This run uses the IHP SG13G2 PDK with a modified .lib file. The gates' delay, capacitance and power values were changed, so the results differ from those of the original IHP SG13G2. The other PDK files (.lef, .gds, wire RC) are unchanged.

## config.mk

```make
export PLATFORM = ihp-sg13g2
export DESIGN_NAME = tube_event_readout_flat
export DESIGN_NICKNAME = d
export VERILOG_FILES = /design/src/rtl/tube_event_readout_pkg.sv /design/src/rtl/tube_event_readout_if.sv /design/src/rtl/tube_event_readout.sv /design/src/flat_wrapper.sv
export SDC_FILE = /design/constraint.sdc
export NUM_CORES = 1
export LEC_CHECK = 0
export BUFFER_PORTS_ARGS = -buffer_cell sg13g2_buf_2
export CAP_MARGIN = 20
export CORE_ASPECT_RATIO = 0.5
export CORE_MARGIN = 20
export CORE_UTILIZATION = 31
export CTS_BUF_LIST = sg13g2_buf_8
export CTS_CLUSTER_DIAMETER = 100
export CTS_CLUSTER_SIZE = 8
export DETAILED_ROUTE_END_ITERATION = 7
export LIB_FILES = /design/modified/sg13g2_stdcell_typ_1p20V_25C.lib
export PLACE_DENSITY = 0.6
export SKIP_LAST_GASP = 1
export SYNTH_ARGS = -nofsm -noshare
export SYNTH_HDL_FRONTEND = slang
export SYNTH_SLANG_ARGS = --single-unit
```

## constraint.sdc

```tcl
create_clock -name clk -period 1.2 [get_ports clk]
set_input_delay 0.06 -clock clk [delete_from_list [all_inputs] [get_ports clk]]
set_output_delay 0.06 -clock clk [all_outputs]
set_load 0.02 [all_outputs]
```

## src/rtl/tube_event_readout_pkg.sv

```systemverilog
// Shared definitions for the tube event readout: FSM encoding, output-word
// field layout and the parameter legality check.
package tube_event_readout_pkg;

  typedef enum logic [1:0] {
    ST_IDLE   = 2'd0,
    ST_WINDOW = 2'd1,
    ST_SNAP   = 2'd2,
    ST_SEND   = 2'd3
  } state_t;

  // Output word is {hit, idx, count} with count in the least significant bits.
  localparam int CNT_LSB = 32'sd0;

  function automatic int f_idx_lsb(input int cnt_w);
    return CNT_LSB + cnt_w;
  endfunction

  function automatic int f_hit_bit(input int idx_w, input int cnt_w);
    return f_idx_lsb(cnt_w) + idx_w;
  endfunction

  function automatic bit f_params_ok(input int num_tubes, input int idx_w,
                                     input int cnt_w, input int window);
    return (num_tubes >= 32'sd1) &&
           ((32'sd1 << idx_w) >= num_tubes) &&
           (window >= 32'sd1) &&
           (window <= ((32'sd1 << cnt_w) - 32'sd1));
  endfunction

endpackage

```

## src/rtl/tube_event_readout_if.sv

```systemverilog
// Valid/ready word stream from the readout block to the host link.
interface tube_event_readout_if #(
  parameter int DATA_W = 12
);
  logic              out_valid;
  logic              out_ready;
  logic              out_last;
  logic [DATA_W-1:0] out_data;

  modport master (output out_valid, output out_data, output out_last, input out_ready);
  modport slave  (input out_valid, input out_data, input out_last, output out_ready);
endinterface

```

## src/rtl/tube_event_readout.sv

```systemverilog
// Trigger-driven gate window over NUM_TUBES tube counters: open the gate, freeze
// the counts into a shadow register, then stream one {hit, idx, count} word per tube.
module tube_event_readout
  import tube_event_readout_pkg::*;
#(
  parameter int NUM_TUBES = 8,
  parameter int CNT_W     = 8,
  parameter int IDX_W     = 3,
  parameter int WINDOW    = 200
) (
  input  logic                       clk,
  input  logic                       clr_n,
  input  logic                       trigger,
  input  logic [NUM_TUBES*CNT_W-1:0] tube_data,
  output logic                       tube_clr,
  output logic                       gate_enable,
  output logic                       busy,
  output logic                       trig_dropped,
  tube_event_readout_if.master       out_if
);

  localparam int DATA_W  = 1 + IDX_W + CNT_W;
  localparam int IDX_LSB = f_idx_lsb(CNT_W);
  localparam int HIT_BIT = f_hit_bit(IDX_W, CNT_W);

  localparam logic [CNT_W-1:0] WIN_CNT  = CNT_W'(WINDOW);
  localparam logic [CNT_W-1:0] WIN_LAST = CNT_W'(WINDOW - 1);
  localparam logic [CNT_W-1:0] CNT_ONE  = CNT_W'(1);
  localparam logic [IDX_W-1:0] IDX_ONE  = IDX_W'(1);
  localparam logic [IDX_W-1:0] LAST_IDX = IDX_W'(NUM_TUBES - 1);

  if (!f_params_ok(NUM_TUBES, IDX_W, CNT_W, WINDOW)) begin : g_param_check
    $error("tube_event_readout: illegal NUM_TUBES/IDX_W/CNT_W/WINDOW combination");
  end

  function automatic logic [DATA_W-1:0] f_word(input logic [IDX_W-1:0] idx,
                                               input logic [CNT_W-1:0] cnt);
    logic [DATA_W-1:0] w;
    w                   = '0;
    w[HIT_BIT]          = (cnt < WIN_CNT);
    w[IDX_LSB +: IDX_W] = idx;
    w[CNT_LSB +: CNT_W] = cnt;
    return w;
  endfunction

  state_t                             r_state, w_state_nxt;
  logic [CNT_W-1:0]                   r_timer, w_timer_nxt;
  logic [IDX_W-1:0]                   r_idx, w_idx_nxt, w_idx_inc;
  logic [NUM_TUBES-1:0][CNT_W-1:0]    r_shadow, w_shadow_nxt, w_tube;
  logic                               r_valid, w_valid_nxt;
  logic                               r_last, w_last_nxt;
  logic [DATA_W-1:0]                  r_data, w_data_nxt;
  logic                               r_clr, w_clr_nxt;
  logic                               r_gate, w_gate_nxt;
  logic                               r_drop, w_drop_nxt;

  assign w_tube    = tube_data;
  assign w_idx_inc = r_idx + IDX_ONE;

  // Next-state and next-output logic; every register's next value defaults to hold.
  always_comb begin
    w_state_nxt  = r_state;
    w_timer_nxt  = r_timer;
    w_idx_nxt    = r_idx;
    w_shadow_nxt = r_shadow;
    w_valid_nxt  = r_valid;
    w_last_nxt   = r_last;
    w_data_nxt   = r_data;
    w_clr_nxt    = r_clr;
    w_gate_nxt   = r_gate;

    if (trigger && (r_state != ST_IDLE)) begin
      w_drop_nxt = 1'b1;
    end else begin
      w_drop_nxt = 1'b0;
    end

    case (r_state)
      ST_IDLE: begin
        w_clr_nxt  = 1'b1;
        w_gate_nxt = 1'b0;
        if (trigger) begin
          w_state_nxt = ST_WINDOW;
          w_timer_nxt = '0;
          w_clr_nxt   = 1'b0;
          w_gate_nxt  = 1'b1;
        end else begin
          w_state_nxt = ST_IDLE;
        end
      end
      ST_WINDOW: begin
        if (r_timer == WIN_LAST) begin
          w_state_nxt = ST_SNAP;
          w_gate_nxt  = 1'b0;
        end else begin
          w_timer_nxt = r_timer + CNT_ONE;
        end
      end
      ST_SNAP: begin
        // The shadow is not loaded yet, so word 0 is built from the live counts.
        w_shadow_nxt = w_tube;
        w_clr_nxt    = 1'b1;
        w_state_nxt  = ST_SEND;
        w_idx_nxt    = '0;
        w_valid_nxt  = 1'b1;
        w_data_nxt   = f_word('0, w_tube[0]);
        w_last_nxt   = (LAST_IDX == '0);
      end
      ST_SEND: begin
        if (r_valid && out_if.out_ready) begin
          if (r_last) begin
            w_state_nxt = ST_IDLE;
            w_valid_nxt = 1'b0;
            w_last_nxt  = 1'b0;
            w_data_nxt  = '0;
          end else begin
            w_idx_nxt  = w_idx_inc;
            w_data_nxt = f_word(w_idx_inc, r_shadow[w_idx_inc]);
            w_last_nxt = (w_idx_inc == LAST_IDX);
          end
        end else begin
          w_state_nxt = ST_SEND;
        end
      end
      default: begin
        w_state_nxt = ST_IDLE;
        w_valid_nxt = 1'b0;
        w_last_nxt  = 1'b0;
        w_clr_nxt   = 1'b1;
        w_gate_nxt  = 1'b0;
      end
    endcase
  end

  // State and output registers; reset parks the tubes in clear with the gate shut.
  always_ff @(posedge clk or negedge clr_n) begin
    if (!clr_n) begin
      r_state  <= ST_IDLE;
      r_timer  <= '0;
      r_idx    <= '0;
      r_shadow <= '0;
      r_valid  <= 1'b0;
      r_last   <= 1'b0;
      r_data   <= '0;
      r_clr    <= 1'b1;
      r_gate   <= 1'b0;
      r_drop   <= 1'b0;
    end else begin
      r_state  <= w_state_nxt;
      r_timer  <= w_timer_nxt;
      r_idx    <= w_idx_nxt;
      r_shadow <= w_shadow_nxt;
      r_valid  <= w_valid_nxt;
      r_last   <= w_last_nxt;
      r_data   <= w_data_nxt;
      r_clr    <= w_clr_nxt;
      r_gate   <= w_gate_nxt;
      r_drop   <= w_drop_nxt;
    end
  end

  assign tube_clr         = r_clr;
  assign gate_enable      = r_gate;
  assign busy             = (r_state != ST_IDLE);
  assign trig_dropped     = r_drop;
  assign out_if.out_valid = r_valid;
  assign out_if.out_last  = r_last;
  assign out_if.out_data  = r_data;

endmodule
```

## src/flat_wrapper.sv

```systemverilog
// flat-port wrapper written by rule: the top's interface ports become plain ports
module tube_event_readout_flat import tube_event_readout_pkg::*;
#(
  parameter int NUM_TUBES = 8,
  parameter int CNT_W     = 8,
  parameter int IDX_W     = 3,
  parameter int WINDOW    = 200
)
  (clk, clr_n, trigger, tube_data, tube_clr, gate_enable, busy, trig_dropped, out_if_out_valid, out_if_out_data, out_if_out_last, out_if_out_ready);
  tube_event_readout_if out_if_i ();
  input  logic clk;
  input  logic clr_n;
  input  logic trigger;
  input  logic [NUM_TUBES*CNT_W-1:0] tube_data;
  output logic tube_clr;
  output logic gate_enable;
  output logic busy;
  output logic trig_dropped;
  output wire logic [$bits(out_if_i.out_valid)-1:0] out_if_out_valid;
  output wire logic [$bits(out_if_i.out_data)-1:0] out_if_out_data;
  output wire logic [$bits(out_if_i.out_last)-1:0] out_if_out_last;
  input wire logic [$bits(out_if_i.out_ready)-1:0] out_if_out_ready;
  assign out_if_out_valid = out_if_i.out_valid;
  assign out_if_out_data = out_if_i.out_data;
  assign out_if_out_last = out_if_i.out_last;
  assign out_if_i.out_ready = out_if_out_ready;
  tube_event_readout #(.NUM_TUBES(NUM_TUBES), .CNT_W(CNT_W), .IDX_W(IDX_W), .WINDOW(WINDOW)) u_core (.clk(clk), .clr_n(clr_n), .trigger(trigger), .tube_data(tube_data), .tube_clr(tube_clr), .gate_enable(gate_enable), .busy(busy), .trig_dropped(trig_dropped), .out_if(out_if_i));
endmodule
```

## ihp-sg13g2_excerpts/config.mk

```make
# Some lines of ihp-sg13g2/config.mk
# The design's config.mk overrides what is set with ?=.
export DONT_USE_CELLS += \
sg13g2_lgcp_1 \
sg13g2_sighold \
sg13g2_slgcp_1 \
sg13g2_dfrbp_2
export MIN_ROUTING_LAYER    ?= Metal2
export MAX_ROUTING_LAYER    ?= Metal5
```

## ihp-sg13g2_excerpts/tech.lef

```lef
# Some lines of ihp-sg13g2/lef/sg13g2_tech.lef
LAYER Metal2
  TYPE ROUTING ;
  DIRECTION VERTICAL ;
  PITCH 0.48 ;
  WIDTH 0.20 ;
END Metal2
LAYER Metal3
  TYPE ROUTING ;
  DIRECTION HORIZONTAL ;
  PITCH 0.42 ;
  WIDTH 0.20 ;
END Metal3
LAYER Metal4
  TYPE ROUTING ;
  DIRECTION VERTICAL ;
  PITCH 0.48 ;
  WIDTH 0.20 ;
END Metal4
LAYER Metal5
  TYPE ROUTING ;
  DIRECTION HORIZONTAL ;
  PITCH 0.42 ;
  WIDTH 0.20 ;
END Metal5
# Some lines of ihp-sg13g2/lef/sg13g2_stdcell.lef
SITE CoreSite
  CLASS CORE ;
  SIZE 0.48 BY 3.78 ;
END CoreSite
```

## ihp-sg13g2_excerpts/setRC.tcl

```tcl
# Some lines of ihp-sg13g2/setRC.tcl
# Resistance in kohm and capacitance in pF, per um of wire. Final timing uses extracted values instead.
set_layer_rc -layer Metal2 -resistance 2.53519E-03 -capacitance 1.69121E-04
set_layer_rc -layer Metal3 -resistance 1.54329E-03 -capacitance 1.82832E-04
set_layer_rc -layer Metal4 -resistance 6.31424E-04 -capacitance 1.66454E-04
set_layer_rc -layer Metal5 -resistance 6.84051E-04 -capacitance 8.57431E-05
set_wire_rc -signal -resistance 2.07259E-03 -capacitance 1.73072E-04
set_wire_rc -clock -resistance 2.48603E-03 -capacitance 1.44812E-04
```

## ihp-sg13g2_excerpts/modified/cells.lib

```liberty
/* modified .lib: these are not the original PDK's values */
/* An excerpt, not the whole library; the values are the modified ones that the flow read. It holds,
   for a selection of cell families, the type with the most instances after synthesis (run 1). It
   also covers part of the worst setup path after synthesis (run 1). Some of that path's arcs have
   their delay table, with only the index points near the path's slews and loads. Of an arc's
   conditions, only those that set its delay on the path are kept. Further tables are examples, with
   their first few index points only. Everything else is left out. */
/* /design/modified/sg13g2_stdcell_typ_1p20V_25C.lib (modified) */
library (sg13g2_stdcell_typ_1p20V_25C) {
  delay_model : table_lookup;
  capacitive_load_unit (1,pf);
  leakage_power_unit : "1pW";
  time_unit : "1ns";
  voltage_unit : "1V";
  nom_voltage : 1.2;
  power_lut_template (POWER_7x7ds1) {
    variable_1 : input_transition_time;
    variable_2 : total_output_net_capacitance;
  }
  lu_table_template (TIMING_DELAY_7x7ds1) {
    variable_1 : input_net_transition;
    variable_2 : total_output_net_capacitance;
  }
  power_lut_template (passive_POWER_7x1ds1) {
    variable_1 : input_transition_time;
  }
  cell (sg13g2_a21oi_1) {
    area : 9.072;
    cell_leakage_power : 96.1607;
    pin (Y) {
      direction : "output";
      function : "!((A1*A2)+B1)";
      max_capacitance : 0.3;
    }
    pin (A1) {
      direction : "input";
      capacitance : 0.00262211;
    }
    pin (A2) {
      direction : "input";
      capacitance : 0.00265306;
    }
    pin (B1) {
      direction : "input";
      capacitance : 0.00250411;
    }
  }
  cell (sg13g2_a22oi_1) {
    area : 10.8486;
    pin (Y) {
      direction : "output";
      function : "!((A1*A2)+(B1*B2))";
      max_capacitance : 0.3;
      timing () {
        related_pin : "B2";
        timing_sense : negative_unate;
        timing_type : combinational;
        when : "(A1 * !A2)";
        cell_rise (TIMING_DELAY_7x7ds1) {
          index_1 ("0.0186, 0.0966");
          index_2 ("0.001, 0.0234");
          values ( \
            "0.0689163, 0.255622", \
            "0.108173, 0.305481" \
          );
        }
      }
    }
    pin (A1) {
      direction : "input";
      capacitance : 0.00270014;
    }
    pin (A2) {
      direction : "input";
      capacitance : 0.00269325;
    }
    pin (B1) {
      direction : "input";
      capacitance : 0.00264295;
    }
    pin (B2) {
      direction : "input";
      capacitance : 0.00262339;
    }
  }
  cell (sg13g2_and3_1) {
    area : 12.7008;
    cell_leakage_power : 68.9311;
    pin (X) {
      direction : "output";
      function : "(A*B*C)";
      max_capacitance : 0.3;
      timing () {
        related_pin : "A";
        timing_sense : positive_unate;
        timing_type : combinational;
        cell_rise (TIMING_DELAY_7x7ds1) {
          index_1 ("0.0186, 0.0966, 0.174");
          index_2 ("0.001, 0.0234, 0.039");
          values ( \
            "0.111476, 0.20523, 0.259744", \
            "0.150908, 0.245294, 0.300166", \
            "0.179613, 0.275902, 0.330801" \
          );
        }
      }
    }
    pin (A) {
      direction : "input";
      capacitance : 0.00294144;
    }
    pin (B) {
      direction : "input";
      capacitance : 0.00291672;
    }
    pin (C) {
      direction : "input";
      capacitance : 0.00292608;
    }
  }
  cell (sg13g2_buf_1) {
    area : 7.2576;
    cell_leakage_power : 52.9522;
    pin (X) {
      direction : "output";
      function : "A";
      max_capacitance : 0.3;
    }
    pin (A) {
      direction : "input";
      capacitance : 0.00244446;
    }
  }
  cell (sg13g2_buf_16) {
    area : 45.36;
    pin (X) {
      direction : "output";
      function : "A";
      max_capacitance : 4.8;
      timing () {
        related_pin : "A";
        timing_sense : positive_unate;
        timing_type : combinational;
        cell_rise (TIMING_DELAY_7x7ds1) {
          index_1 ("0.0186, 0.0966");
          index_2 ("0.001, 0.3744, 0.624");
          values ( \
            "0.0503726, 0.116948, 0.156603", \
            "0.084249, 0.151898, 0.19147" \
          );
        }
      }
    }
    pin (A) {
      direction : "input";
      capacitance : 0.0184139;
    }
  }
  cell (sg13g2_buf_8) {
    area : 23.5872;
    pin (X) {
      direction : "output";
      function : "A";
      max_capacitance : 2.4;
      timing () {
        related_pin : "A";
        timing_sense : positive_unate;
        timing_type : combinational;
        cell_rise (TIMING_DELAY_7x7ds1) {
          index_1 ("0.0186, 0.0966");
          index_2 ("0.001, 0.1872");
          values ( \
            "0.0502834, 0.11584", \
            "0.0843107, 0.150926" \
          );
        }
      }
    }
    pin (A) {
      direction : "input";
      capacitance : 0.00925104;
    }
  }
  cell (sg13g2_dfrbpq_1) {
    area : 48.9888;
    cell_leakage_power : 255.258;
    pin (Q) {
      direction : "output";
      function : "IQ";
      max_capacitance : 0.3;
      timing () {
        related_pin : "CLK";
        timing_sense : non_unate;
        timing_type : rising_edge;
        cell_rise (TIMING_DELAY_7x7ds1) {
          index_1 ("0.0186, 0.0966, 0.174");
          index_2 ("0.001, 0.0234");
          values ( \
            "0.159438, 0.225987", \
            "0.197761, 0.264896", \
            "0.223943, 0.290955" \
          );
        }
      }
    }
    pin (CLK) {
      direction : "input";
      capacitance : 0.00216035;
      internal_power () {
        rise_power (passive_POWER_7x1ds1) {
          index_1 ("0.0186, 0.0966");
          values ( \
            "0.0109363, 0.0105539" \
          );
        }
      }
    }
    pin (D) {
      direction : "input";
      capacitance : 0.0011073;
    }
    pin (RESET_B) {
      direction : "input";
      capacitance : 0.00396759;
    }
    ff (IQ,IQN) {
      clear : "RESET_B'";
      clocked_on : "CLK";
      next_state : "D";
    }
  }
  cell (sg13g2_inv_1) {
    area : 5.4432;
    cell_leakage_power : 34.6518;
    pin (Y) {
      direction : "output";
      function : "!(A)";
      max_capacitance : 0.3;
      timing () {
        related_pin : "A";
        timing_sense : negative_unate;
        timing_type : combinational;
        cell_rise (TIMING_DELAY_7x7ds1) {
          index_1 ("0.0186, 0.0966, 0.174");
          index_2 ("0.001, 0.0234, 0.039");
          values ( \
            "0.0180969, 0.0747093, 0.112761", \
            "0.0350534, 0.112094, 0.151661", \
            "0.0435242, 0.141706, 0.185889" \
          );
        }
      }
    }
    pin (A) {
      direction : "input";
      capacitance : 0.00223661;
    }
  }
  cell (sg13g2_mux2_1) {
    area : 18.144;
    cell_leakage_power : 169.974;
    pin (X) {
      direction : "output";
      function : "(!S*A0)+(S*A1)";
      max_capacitance : 0.3;
      timing () {
        related_pin : "A1";
        timing_sense : positive_unate;
        timing_type : combinational;
        cell_fall (TIMING_DELAY_7x7ds1) {
          index_1 ("0.0186, 0.0966");
          index_2 ("0.001, 0.0234, 0.039");
          values ( \
            "0.116392, 0.206122, 0.251142", \
            "0.15441, 0.245324, 0.290579" \
          );
        }
      }
      internal_power () {
        related_pin : "S";
        rise_power (POWER_7x7ds1) {
          index_1 ("0.0186, 0.0966");
          index_2 ("0.001, 0.0234, 0.039");
          values ( \
            "0.00934907, 0.00974109, 0.00976942", \
            "0.00925499, 0.00962713, 0.00968728" \
          );
        }
      }
    }
    pin (A0) {
      direction : "input";
      capacitance : 0.00222444;
    }
    pin (A1) {
      direction : "input";
      capacitance : 0.00230769;
    }
    pin (S) {
      direction : "input";
      capacitance : 0.00404025;
    }
  }
  cell (sg13g2_mux4_1) {
    area : 38.1024;
    pin (X) {
      direction : "output";
      function : "(A0*(!S0*!S1))+(A1*(S0*!S1))+(A2*(!S0*S1))+(A3*(S0*S1))";
      max_capacitance : 0.3;
      timing () {
        related_pin : "S0";
        timing_sense : negative_unate;
        timing_type : combinational;
        when : "(A2 * !A3 * S1)";
        cell_fall (TIMING_DELAY_7x7ds1) {
          index_1 ("0.0186, 0.0966");
          index_2 ("0.001, 0.0234");
          values ( \
            "0.233802, 0.330935", \
            "0.281314, 0.378277" \
          );
        }
      }
    }
    pin (A0) {
      direction : "input";
      capacitance : 0.00222592;
    }
    pin (A1) {
      direction : "input";
      capacitance : 0.00220779;
    }
    pin (A2) {
      direction : "input";
      capacitance : 0.00222484;
    }
    pin (A3) {
      direction : "input";
      capacitance : 0.00227425;
    }
    pin (S0) {
      direction : "input";
      capacitance : 0.00659902;
    }
    pin (S1) {
      direction : "input";
      capacitance : 0.00401444;
    }
  }
  cell (sg13g2_nand2_1) {
    area : 7.2576;
    cell_leakage_power : 58.4968;
    pin (Y) {
      direction : "output";
      function : "!(A*B)";
      max_capacitance : 0.3;
      timing () {
        related_pin : "A";
        timing_sense : negative_unate;
        timing_type : combinational;
        cell_rise (TIMING_DELAY_7x7ds1) {
          index_1 ("0.0186, 0.0966, 0.174");
          index_2 ("0.001, 0.0234");
          values ( \
            "0.0258985, 0.0990207", \
            "0.0498244, 0.147645", \
            "0.0617644, 0.186171" \
          );
        }
      }
    }
    pin (A) {
      direction : "input";
      capacitance : 0.00256848;
    }
    pin (B) {
      direction : "input";
      capacitance : 0.00265053;
    }
  }
  cell (sg13g2_nor2_1) {
    area : 7.2576;
    cell_leakage_power : 50.5833;
    pin (Y) {
      direction : "output";
      function : "!(A+B)";
      max_capacitance : 0.3;
      timing () {
        related_pin : "A";
        timing_sense : negative_unate;
        timing_type : combinational;
        cell_rise (TIMING_DELAY_7x7ds1) {
          index_1 ("0.0186, 0.0966");
          index_2 ("0.001, 0.0234, 0.039");
          values ( \
            "0.0360752, 0.148709, 0.225919", \
            "0.0564251, 0.175474, 0.252944" \
          );
        }
      }
    }
    pin (A) {
      direction : "input";
      capacitance : 0.00243254;
    }
    pin (B) {
      direction : "input";
      capacitance : 0.00233525;
    }
  }
  cell (sg13g2_o21ai_1) {
    area : 9.072;
    cell_leakage_power : 75.984;
    pin (Y) {
      direction : "output";
      function : "!((A1+A2)*B1)";
      max_capacitance : 0.3;
      timing () {
        related_pin : "A1";
        timing_sense : negative_unate;
        timing_type : combinational;
        cell_rise (TIMING_DELAY_7x7ds1) {
          index_1 ("0.0186, 0.0966, 0.174");
          index_2 ("0.001, 0.0234");
          values ( \
            "0.0641678, 0.214682", \
            "0.0915344, 0.245791", \
            "0.109329, 0.272414" \
          );
        }
      }
      internal_power () {
        related_pin : "B1";
        rise_power (POWER_7x7ds1) {
          index_1 ("0.0186, 0.0966, 0.174");
          index_2 ("0.001, 0.0234");
          values ( \
            "0.00245112, 0.00319442", \
            "0.00222914, 0.00285281", \
            "0.00244375, 0.00264344" \
          );
        }
      }
    }
    pin (A1) {
      direction : "input";
      capacitance : 0.00384357;
    }
    pin (A2) {
      direction : "input";
      capacitance : 0.00380828;
    }
    pin (B1) {
      direction : "input";
      capacitance : 0.00365898;
    }
  }
  cell (sg13g2_or3_1) {
    area : 12.7008;
    cell_leakage_power : 57.3038;
    pin (X) {
      direction : "output";
      function : "(A+B+C)";
      max_capacitance : 0.3;
      timing () {
        related_pin : "A";
        timing_sense : positive_unate;
        timing_type : combinational;
        cell_rise (TIMING_DELAY_7x7ds1) {
          index_1 ("0.0186, 0.0966");
          index_2 ("0.001, 0.0234, 0.039");
          values ( \
            "0.0626197, 0.128231, 0.17063", \
            "0.102279, 0.168273, 0.210633" \
          );
        }
      }
    }
    pin (A) {
      direction : "input";
      capacitance : 0.00238669;
    }
    pin (B) {
      direction : "input";
      capacitance : 0.00232542;
    }
    pin (C) {
      direction : "input";
      capacitance : 0.00221083;
    }
  }
  cell (sg13g2_xor2_1) {
    area : 14.5152;
    cell_leakage_power : 147.854;
    pin (X) {
      direction : "output";
      function : "(A^B)";
      max_capacitance : 0.3;
      timing () {
        related_pin : "A";
        timing_sense : non_unate;
        timing_type : combinational;
        cell_rise (TIMING_DELAY_7x7ds1) {
          index_1 ("0.0186, 0.0966");
          index_2 ("0.001, 0.0234, 0.039");
          values ( \
            "0.0505045, 0.163974, 0.241688", \
            "0.0751121, 0.19244, 0.270407" \
          );
        }
      }
    }
    pin (A) {
      direction : "input";
      capacitance : 0.0063198;
    }
    pin (B) {
      direction : "input";
      capacitance : 0.00564917;
    }
  }
}
```

Results with the modified .lib:
# Yosys cells after proc, flatten, opt, wreduce, memory -nomap -nowiden
# Index checks and enable logic that the tools add are counted.
dict set report totals {
  ff_bits 94
  input_bits 68
  output_inout_bits 18
  elab_cells 75
}
dict set report op_classes {
  addsub 2
  order_cmp 3
  eq_ne 12
  n_mux 28
  reduce_logical 13
}
# cell count
set op_table {}
lappend op_table {{8-bit binary-select mux with 3-bit select} 1}
lappend op_table {{12-bit two-way mux} 2}
lappend op_table {{8-bit two-way mux} 3}
lappend op_table {{12-bit case mux with 2 select lines} 1}
lappend op_table {{8-bit less-than comparator (second input constant)} 2}
lappend op_table {{8-bit case mux with 2 select lines} 1}
lappend op_table {{1-bit two-way mux} 9}
lappend op_table {{3-bit AND reduction} 3}
lappend op_table {{8-bit by 1-bit adder with 8-bit output (second input constant)} 1}
lappend op_table {{8-bit == test (second input constant)} 1}
lappend op_table {{1-bit case mux with 2 select lines} 4}
lappend op_table {{2-bit case mux with 4 select lines} 1}
lappend op_table {{2-bit nonzero test} 4}
lappend op_table {{2-bit two-way mux} 3}
lappend op_table {{3-bit two-way mux} 2}
lappend op_table {{2-bit by 1-bit inequality test with 1-bit output (second input constant)} 3}
lappend op_table {{2-bit inequality test (second input constant)} 3}
lappend op_table {{3-bit case mux with 2 select lines} 1}
lappend op_table {{2-bit AND reduction} 3}
lappend op_table {{2-bit == test (second input constant)} 2}
lappend op_table {{3-bit by 4-bit less-than comparator with 1-bit output (second input constant)} 1}
lappend op_table {{3-bit by 1-bit adder with 3-bit output (second input constant)} 1}
lappend op_table {{3-bit == test (second input constant)} 1}
lappend op_table {{3-bit by 2-bit inequality test with 1-bit output (second input constant)} 1}
lappend op_table {{3 further kinds} 4}

# Depth between registers and ports, before layout
# Gate-level depths: netlist (run 1).
dict set report logic_depth {
  word_depth 7
  depth_mapped 8
  mapped_depth_nobuf 6
}

# Worst setup path before layout (run 1)
# Ideal clock, no wire load.
dict set report synth_path {
  path_kind {register to register}
  startpoint {register u_core.r_idx[1]}
  endpoint {register u_core.r_data[0], in the netlist u_core.out_if.out_data[0]}
  setup_time_ps 136
  arrival_ps 949
  required_ps 1064
  path_slack_ps 115
  path_stages_with_launch 7
  path_buffers 2
  synth_period_minus_slack_ps 1085
  cell_sequence {dfrbpq_1 buf_16 buf_8 mux4_1 mux2_1 a22oi_1 a21oi_1}
}
dict set report synth_via {
  elab_chain_len 6
}
# item line
set synth_lines {}
lappend synth_lines {{from (decl)} tube_event_readout.sv:48} ;# logic [IDX_W-1:0] r_idx, w_idx_nxt, w_idx_inc;
lappend synth_lines {{from (signal assigned)} tube_event_readout.sv:151} ;# r_idx <= w_idx_nxt;
lappend synth_lines {{3-bit by 1-bit adder with 3-bit output} tube_event_readout.sv:58} ;# assign w_idx_inc = r_idx + IDX_ONE;
lappend synth_lines {{8-bit binary-select mux with 3-bit select} tube_event_readout.sv:118} ;# w_data_nxt = f_word(w_idx_inc, r_shadow[w_idx_inc]);
lappend synth_lines {{8-bit two-way mux (not written as such)} tube_event_readout.sv:118}
lappend synth_lines {{12-bit two-way mux} tube_event_readout.sv:111} ;# if (r_last) begin
lappend synth_lines {{12-bit two-way mux} tube_event_readout.sv:110} ;# if (r_valid && out_if.out_ready) begin
lappend synth_lines {{12-bit case mux with 2 select lines} tube_event_readout.sv:78} ;# case (r_state)
lappend synth_lines {{to (signal assigned)} tube_event_readout.sv:155} ;# r_data <= w_data_nxt;
lappend synth_lines {{to (decl)} tube_event_readout.sv:52} ;# logic [DATA_W-1:0] r_data, w_data_nxt;
# Every way passes these cells. The select of a mux whose other input is x is not followed.
# A chain may end at the register's enable or synchronous reset.

# Final worst setup path (run 1)
dict set report layout_path {
  startpoint {register u_core.r_idx[1]}
  endpoint {register u_core.r_data[4], in the netlist u_core.out_if.out_data[4]}
}
# Same word-level chain as after synthesis.

# Cells and area after synthesis (run 1), for the excerpt's cell types
# cell count area_um2
set synth_cell_usage {}
lappend synth_cell_usage {dfrbpq_1 94 4604.9}
lappend synth_cell_usage {mux2_1 72 1306.4}
lappend synth_cell_usage {o21ai_1 26 235.9}
lappend synth_cell_usage {nor2_1 19 137.9}
lappend synth_cell_usage {nand2_1 15 108.9}
lappend synth_cell_usage {mux4_1 12 457.2}
lappend synth_cell_usage {a21oi_1 11 99.8}
lappend synth_cell_usage {inv_1 10 54.4}
lappend synth_cell_usage {buf_1 9 65.3}
lappend synth_cell_usage {a22oi_1 7 75.9}
lappend synth_cell_usage {xor2_1 5 72.6}
lappend synth_cell_usage {buf_16 3 136.1}
lappend synth_cell_usage {buf_8 2 47.2}
lappend synth_cell_usage {or3_1 2 25.4}
lappend synth_cell_usage {and3_1 1 12.7}
lappend synth_cell_usage {{other types (18)} 49 524.4}
lappend synth_cell_usage {{all cells} 337 7965.0}

# Cell delays on the worst setup path before layout (run 1)
# Ideal clock, no wire load.
dict set report synth_launch {
  path_kind {register to register}
  launch_clock_arrival_ns 0.0000
}
# cell pins edges input_slew_ns load_pF arc_delay_ns out_arrival_ns
set synth_arcs {}
lappend synth_arcs {dfrbpq_1 CLK->Q rise->rise 0.0000 0.0187 0.2028 0.2028}
lappend synth_arcs {buf_16 A->X rise->rise 0.0869 0.0574 0.0902 0.2931}
lappend synth_arcs {buf_8 A->X rise->rise 0.0280 0.0523 0.0725 0.3655}
lappend synth_arcs {mux4_1 S0->X rise->fall 0.0356 0.0023 0.2497 0.6152}
lappend synth_arcs {mux2_1 A1->X fall->fall 0.0436 0.0026 0.1349 0.7501}
lappend synth_arcs {a22oi_1 B2->Y fall->rise 0.0415 0.0027 0.0948 0.8448}
lappend synth_arcs {a21oi_1 A2->Y rise->fall 0.0991 0.0011 0.1039 0.9487}
dict set report synth_path_end {
  arrival_ns 0.9487
  required_ns 1.0640
  path_slack_ns 0.1152
}

Results with the modified .lib:
==> results of run 1 <==
## final cells by class
class / instances / area (um^2) / area share, %
multi-input cells: 215 / 3037 / 31.81
flip-flops and latches: 94 / 4607 / 48.25
clock inverters: 2 / 10.89 / 0.1140
clock buffers: 17 / 401.0 / 4.200
repair buffers: 154 / 1430 / 14.98
inverters: 11 / 61.69 / 0.6461
## through the flow
| stage | util [%] | hold WS (ns) | total power [uW] |
|---|---|---|---|
| 4_1_cts | 38.17 | 0.02877 | 12770 |
| 3_5_place_dp | 36.34 | 0.2514 | 10720 |
| 2_1_floorplan | - | 0.1589 | 9557 |
| 5_1_grt | 38.52 | 0.02011 | 13400 |
| 3_3_place_gp | 36.34 | 0.2505 | 10680 |
| 6_report | 38.52 | 0.04297 | 12770 |
## placed cells by master, fill, tap and decap left out, types with 2 or more instances in the layout
cell	count
a21oi_1	8
inv_1	12
nand3_1	10
a21o_1	5
dfrbpq_1	93
or3_1	2
a21oi_2	5
buf_2	92
buf_8	25
nand2b_1	7
mux4_1	12
nand2_1	15
nor4_1	2
mux2_1	72
buf_4	2
xnor2_1	3
nor2_1	19
nand2_2	3
nor3_1	5
xor2_1	5
a22oi_1	7
buf_1	52
o21ai_1	26
## worst paths after layout
check	start	endpoint	slack (ns)	depth (start not counted)
worst max-delay path	u_core.r_idx[1]	u_core.out_if.out_data[4]	-0.0001	8
worst min-delay path	trigger	u_core.trig_dropped	0.04	2
worst max register to register	u_core.r_idx[1]	u_core.out_if.out_data[4]	-0.0001	8
worst min register to register	u_core.out_if.out_data[9]	u_core.out_if.out_data[9]	0.29	2
max in group asynchronous	clr_n	u_core.r_shadow[10]	0.70	3
min in group asynchronous	clr_n	u_core.gate_enable	0.09	1
## logic make-up after synthesis
| group | count (synthesis) | synth area share (%) |
|---|---|---|
| compound gates | 52 | 6.512 |
| flops | 94 | 57.82 |
| xor+xnor | 8 | 1.458 |
| simple gates | 71 | 7.768 |
| buf+inv | 28 | 4.305 |
| mux | 84 | 22.14 |
## report_power, final
part           switching [uW]  internal, uW
registers                 521          6200
clock network             671          1280
logic                    1570          2510
total                    2760         10000
## registers in the layout, summed over array words and instances, names as in the netlist
| name | cells |
|---|---|
| u_core.gate_enable | 1 |
| u_core.trig_dropped | 1 |
| u_core.out_if.out_last | 1 |
| u_core.r_shadow | 64 |
| u_core.r_timer | 8 |
| u_core.out_if.out_data | 12 |
| u_core.out_if.out_valid | 1 |
| u_core.r_state | 2 |
| u_core.r_idx | 3 |
| u_core.tube_clr | 1 |
## what timing repair did
action / CTS / global route
hold buffers: 0 / 0
pin swaps: 3 / 14
setup buffers: 2 / 3
resized for setup: 5 / 8
setup endpoints to repair: 5 / 9
## routing by layer
layer	GRT usage, %	routed length (um)
Metal5	0	0
Metal4	0	186
Metal3	7.343	6039
Metal2	13.39	9006
## critical path, cell delays in order (launching register included)
cell	delay, ns
dfrbpq_2	0.21
buf_8	0.09
buf_1	0.07
nand2b_1	0.13
o21ai_1	0.11
a21oi_2	0.07
o21ai_1	0.16
o21ai_1	0.10
mux2_1	0.14
==> impl_metrics.py, run 1 <==
metrics = {
    "placed_design": {
        "dp_hpwl_um": 12260,
        "place_congestion": 0.4799,
        "pre_cts_ws_ns": -0.03547,
        "dp_cells": 469,
        "io_buffers": 85,
        "postPlaceCellArea_mm2": 0.009005,
    },
    "yosys": {
        "synth_area_leaders": "dfrbpq_1 (58%), mux2_1 (16%), mux4_1 (5.7%), o21ai_1 (3.0%), nor2_1 (1.7%)",
        "ys_warn_count": 1,
        "synth_top_area_share_pct": 57.82,
        "synth_area_leader_cell": "dfrbpq_1",
        "synth_area_mm2": 0.007965,
        "synth_nets": 405,
        "yosysMostFrequentCell": "dfrbpq_1",
        "synthFlopType": "dfrbpq_1",
        "synth_seq_cells": 94,
        "synth_area_per_cell_um2": 23.64,
        "netlist_top_cells_count": "dfrbpq_1 (94), mux2_1 (72), o21ai_1 (26)",
        "synthCells": 337,
        "ys_types": 33,
        "ys_seq_area_share_pct": 57.82,
    },
    "clocking": {
        "clock_path_buffers": 2,
        "clk_pin_slew_ns": 0.03,
        "cts.sinks": 94,
        "clk_latency_ns": 0.20,
        "htree_levels": 4,
        "numCtsBuffers": 17,
        "root_buffer": "buf_8",
        "cts_tree": "done",
    },
    "drt": {
        "routed_wirelength_um": 15230,
        "routed_via_density": 6.037,
        "wl_per_cell_um": 30.90,
        "ant_nets": 0,
        "dr.pass1.iters": 4,
        "drc_errors": 0,
        "via_count": 2976,
        "drt_iter0_markers": 98,
    },
    "final_layout": {
        "fin_area_mm2": 0.009547,
        "nets": 561,
        "fillers": 1500,
        "antenna_cells": 0,
        "syn_to_final_growth_pct": 19.86,
        "stdcell_count": 493,
        "layout-drive-gt1-share_pct": 26.77,
    },
    "global_route": {
        "grt_pass1_vias": 3227,
        "grt-ovfl-total": 0,
        "grt_max_degree": 17,
        "grt_pass1_wl_um": 23390,
        "grt_use_total_pct": 5.004,
        "grt_antenna_before_repair": 0,
    },
    "status": {
        "status": "finished, violations left",
        "violations": "max-fanout violations, negative setup slack",
    },
    "floorplan": {
        "tap_cells": 0,
        "start_util_pct": 32.14,
        "rows": 29,
        "die_x_um": 266.7,
        "core_region_area_mm2": 0.02478,
        "die-height_um": 153.3,
        "num_io_pins": 86,
        "dieArea_mm2": 0.04090,
    },
    "timing": {
        "max_slew_margin_pct": 91.15,
        "setup_violations": 1,
        "worst_pin_slew_ns": 0.2220,
        "drv_fanout": 1,
        "fin_ws_ns": -0.0001319,
        "period_share_pct": 100.0,
        "layout_min_cycle_time_ns": 1.200,
        "fmax_ghz": 0.8332,
        "final_hold_viol_count": 0,
        "finClkSkew_ns": 0.002589,
        "slew_violations": 0,
        "tns_ns": -0.0001319,
        "rsz0062_at_grt": "yes",
    },
    "setup_path": {
        "critPathMaxFanout": 7,
        "arrival_ns": 1.28,
        "critPathKind": "reg2reg",
        "worstSetupEndpointType": "register",
        "cp-start-kind": "register",
        "crit_required_ns": 1.28,
    },
    "hold_path": {
        "worstHoldPathType": "in2reg",
    },
    "power": {
        "p_per_area_mw_per_mm2": 1337,
        "irDropWorstVdd_mv": 15.65,
        "leakagePower_uw": 0.4966,
    },
    "run": {
        "maxCapViolCount": 0,
    },
}
No activity file was read; power rests on OpenSTA's default activity.
==> run 2, diff against run 1 <==
Settings changed: CORE_ASPECT_RATIO 0.5 to 1.4, CORE_MARGIN 20 to 22.
Results with the modified .lib:
==> run 2 against run 1 <==
The flow finishes with violations (max-fanout violations). Critical endpoint is now u_core.out_if.out_data[0]. Largest power group unchanged. Cell area is 0.63% lower. Sequential power is 0.7% higher. Clock skew is 0.0025 ns higher. Core utilization is 0.68 points lower.
==> impl_metrics.py, run 2 (synthesis results as in run 1) <==
metrics = {
    "power": {
        "finalPower_uw": 12750,
        "p_per_area_mw_per_mm2": 1344,
        "irDropWorstVdd_mv": 14.28,
        "leakagePower_uw": 0.5029,
    },
    "setup_path": {
        "critPathMaxFanout": 8,
        "crit_required_ns": 1.27,
        "cp-start-kind": "register",
        "critPathMaxStageDelay_ns": 0.31,
        "worstSetupEndpointType": "register",
        "critPathKind": "reg2reg",
        "ff2ff_path_depth": 5,
        "worstSetupStartpoint": "u_core.r_idx[1]",
        "cp_cell_sequence": "buf_4 > mux4_1 > mux2_1 > a22oi_1 > a21oi_1",
        "regToRegSetupSlack_ns": 0.05,
        "cp_slowest_cell": "mux4_1",
        "arrival_ns": 1.23,
        "critPathCapture": "u_core.out_if.out_data[0]",
        "r2r-start": "u_core.r_idx[1]",
        "r2r_end": "u_core.out_if.out_data[0]",
    },
    "timing": {
        "max_slew_margin_pct": 90.72,
        "worst_pin_slew_ns": 0.2326,
        "rsz0062_at_grt": "yes",
        "fin_ws_ns": 0.04641,
        "slew_violations": 0,
        "fmax_ghz": 0.8669,
        "layout_min_cycle_time_ns": 1.154,
        "setup_violations": 0,
        "period_share_pct": 96.13,
        "final_hold_viol_count": 0,
        "tns_ns": 0,
        "holdWs_ns": 0.03904,
        "finClkSkew_ns": 0.005066,
        "drv_fanout": 1,
    },
    "placed_design": {
        "dp_hpwl_um": 13220,
        "place_congestion": 0.5186,
        "pre_cts_ws_ns": -0.003068,
        "postPlaceCellArea_mm2": 0.008985,
        "io_buffers": 85,
    },
    "floorplan": {
        "dieArea_mm2": 0.04194,
        "rows": 49,
        "start_util_pct": 31.77,
        "die-height_um": 233.7,
        "num_io_pins": 86,
        "tap_cells": 0,
        "die_x_um": 179.5,
        "core_region_area_mm2": 0.02507,
    },
    "clocking": {
        "htree_levels": 4,
        "numCtsBuffers": 17,
        "clock_path_buffers": 2,
        "cts_tree": "done",
        "clk_latency_ns": 0.21,
        "clk_pin_slew_ns": 0.03,
        "cts.sinks": 94,
        "root_buffer": "buf_8",
    },
    "final_layout": {
        "layout-drive-gt1-share_pct": 27.61,
        "final_common_cell": "buf_2",
        "largest_reg_flops": 64,
        "nets": 557,
        "antenna_cells": 0,
        "fin_area_mm2": 0.009488,
        "layout_common_cells": "buf_2 (97), dfrbpq_1 (91), mux2_1 (72)",
        "syn_to_final_growth_pct": 19.11,
        "fillers": 1562,
        "largest-register": "u_core.r_shadow",
    },
    "global_route": {
        "grt_antenna_before_repair": 0,
        "grt-ovfl-total": 0,
        "grt_pass1_vias": 3289,
        "grt_pass1_wl_um": 24010,
        "grt_max_degree": 17,
        "grt_use_total_pct": 5.304,
    },
    "drt": {
        "via_count": 2981,
        "wl_per_cell_um": 32.76,
        "routed_wirelength_um": 16020,
        "drt_iter0_markers": 118,
        "dr.pass1.iters": 4,
        "drc_errors": 0,
        "routed_via_density": 6.096,
        "ant_nets": 0,
    },
    "hold_path": {
        "worstHoldPathType": "in2reg",
    },
    "status": {
        "status": "finished, violations left",
        "violations": "max-fanout violations",
    },
    "run": {
        "maxCapViolCount": 0,
    },
}
## run 2: changes by cell type in the layout (fill, tap and decap cells not counted), sizes merged
cell  previous run  this run
buf            171       167
## run 2: power by group
group | internal [uW] | switching [uW]
registers | 6210 | 564
clock network | 1280 | 669
logic | 2470 | 1550
## run 2: repair_timing
item                       in CTS  in global routing
hold buffers                    0                  0
pin swaps                       2                  8
setup endpoints to repair       6                 10
setup buffers                   1                  4
gates resized for setup         4                  6
## run 2: per-layer routing
metal	part of all wire (%)	routed length [um]	GRT usage, %	up-vias
Metal1	-	-	-	1607
Metal2	55	8809	13.32	1344
Metal3	44	7035	8.388	30
Metal4	1.1	174	0	0
Metal5	0	0	0	-
## run 2: final cells by class
| cell class | count | area (um^2) | share of cell area (%) |
|---|---|---|---|
| Clock buffer | 17 | 401.0 | 4.226 |
| Clock inverter | 2 | 10.89 | 0.1147 |
| Inverter | 11 | 61.69 | 0.6502 |
| Multi-Input combinational cell | 215 | 3028 | 31.92 |
| Sequential cell | 94 | 4610 | 48.59 |
| Timing Repair Buffer | 150 | 1375 | 14.50 |
## run 2: metrics by stage
stage          utilization [%]  std cells
6_report                 37.84        489
5_1_grt                  37.84        489
4_1_cts                  37.55        485
3_5_place_dp             35.84        465
3_3_place_gp             35.84        465
2_1_floorplan                -        337
## run 2: how the worst min path moves through the flow
stage / from / endpoint / slack, ns / cells past startpoint
floorplan: clr_n / u_core.gate_enable / 0.16 / 0
global placement: trigger / u_core.trig_dropped / 0.25 / 2
detailed placement: trigger / u_core.trig_dropped / 0.25 / 2
CTS: trigger / u_core.trig_dropped / 0.01 / 2
global route: trigger / u_core.trig_dropped / 0.02 / 2
finish: trigger / u_core.trig_dropped / 0.04 / 2
## run 2: worst max-delay path, delay by kind of cell (launching register included)
family          cells  cell delay, ns
flops               1            0.20
buf+inv             1            0.12
compound gates      2            0.23
mux                 2            0.46
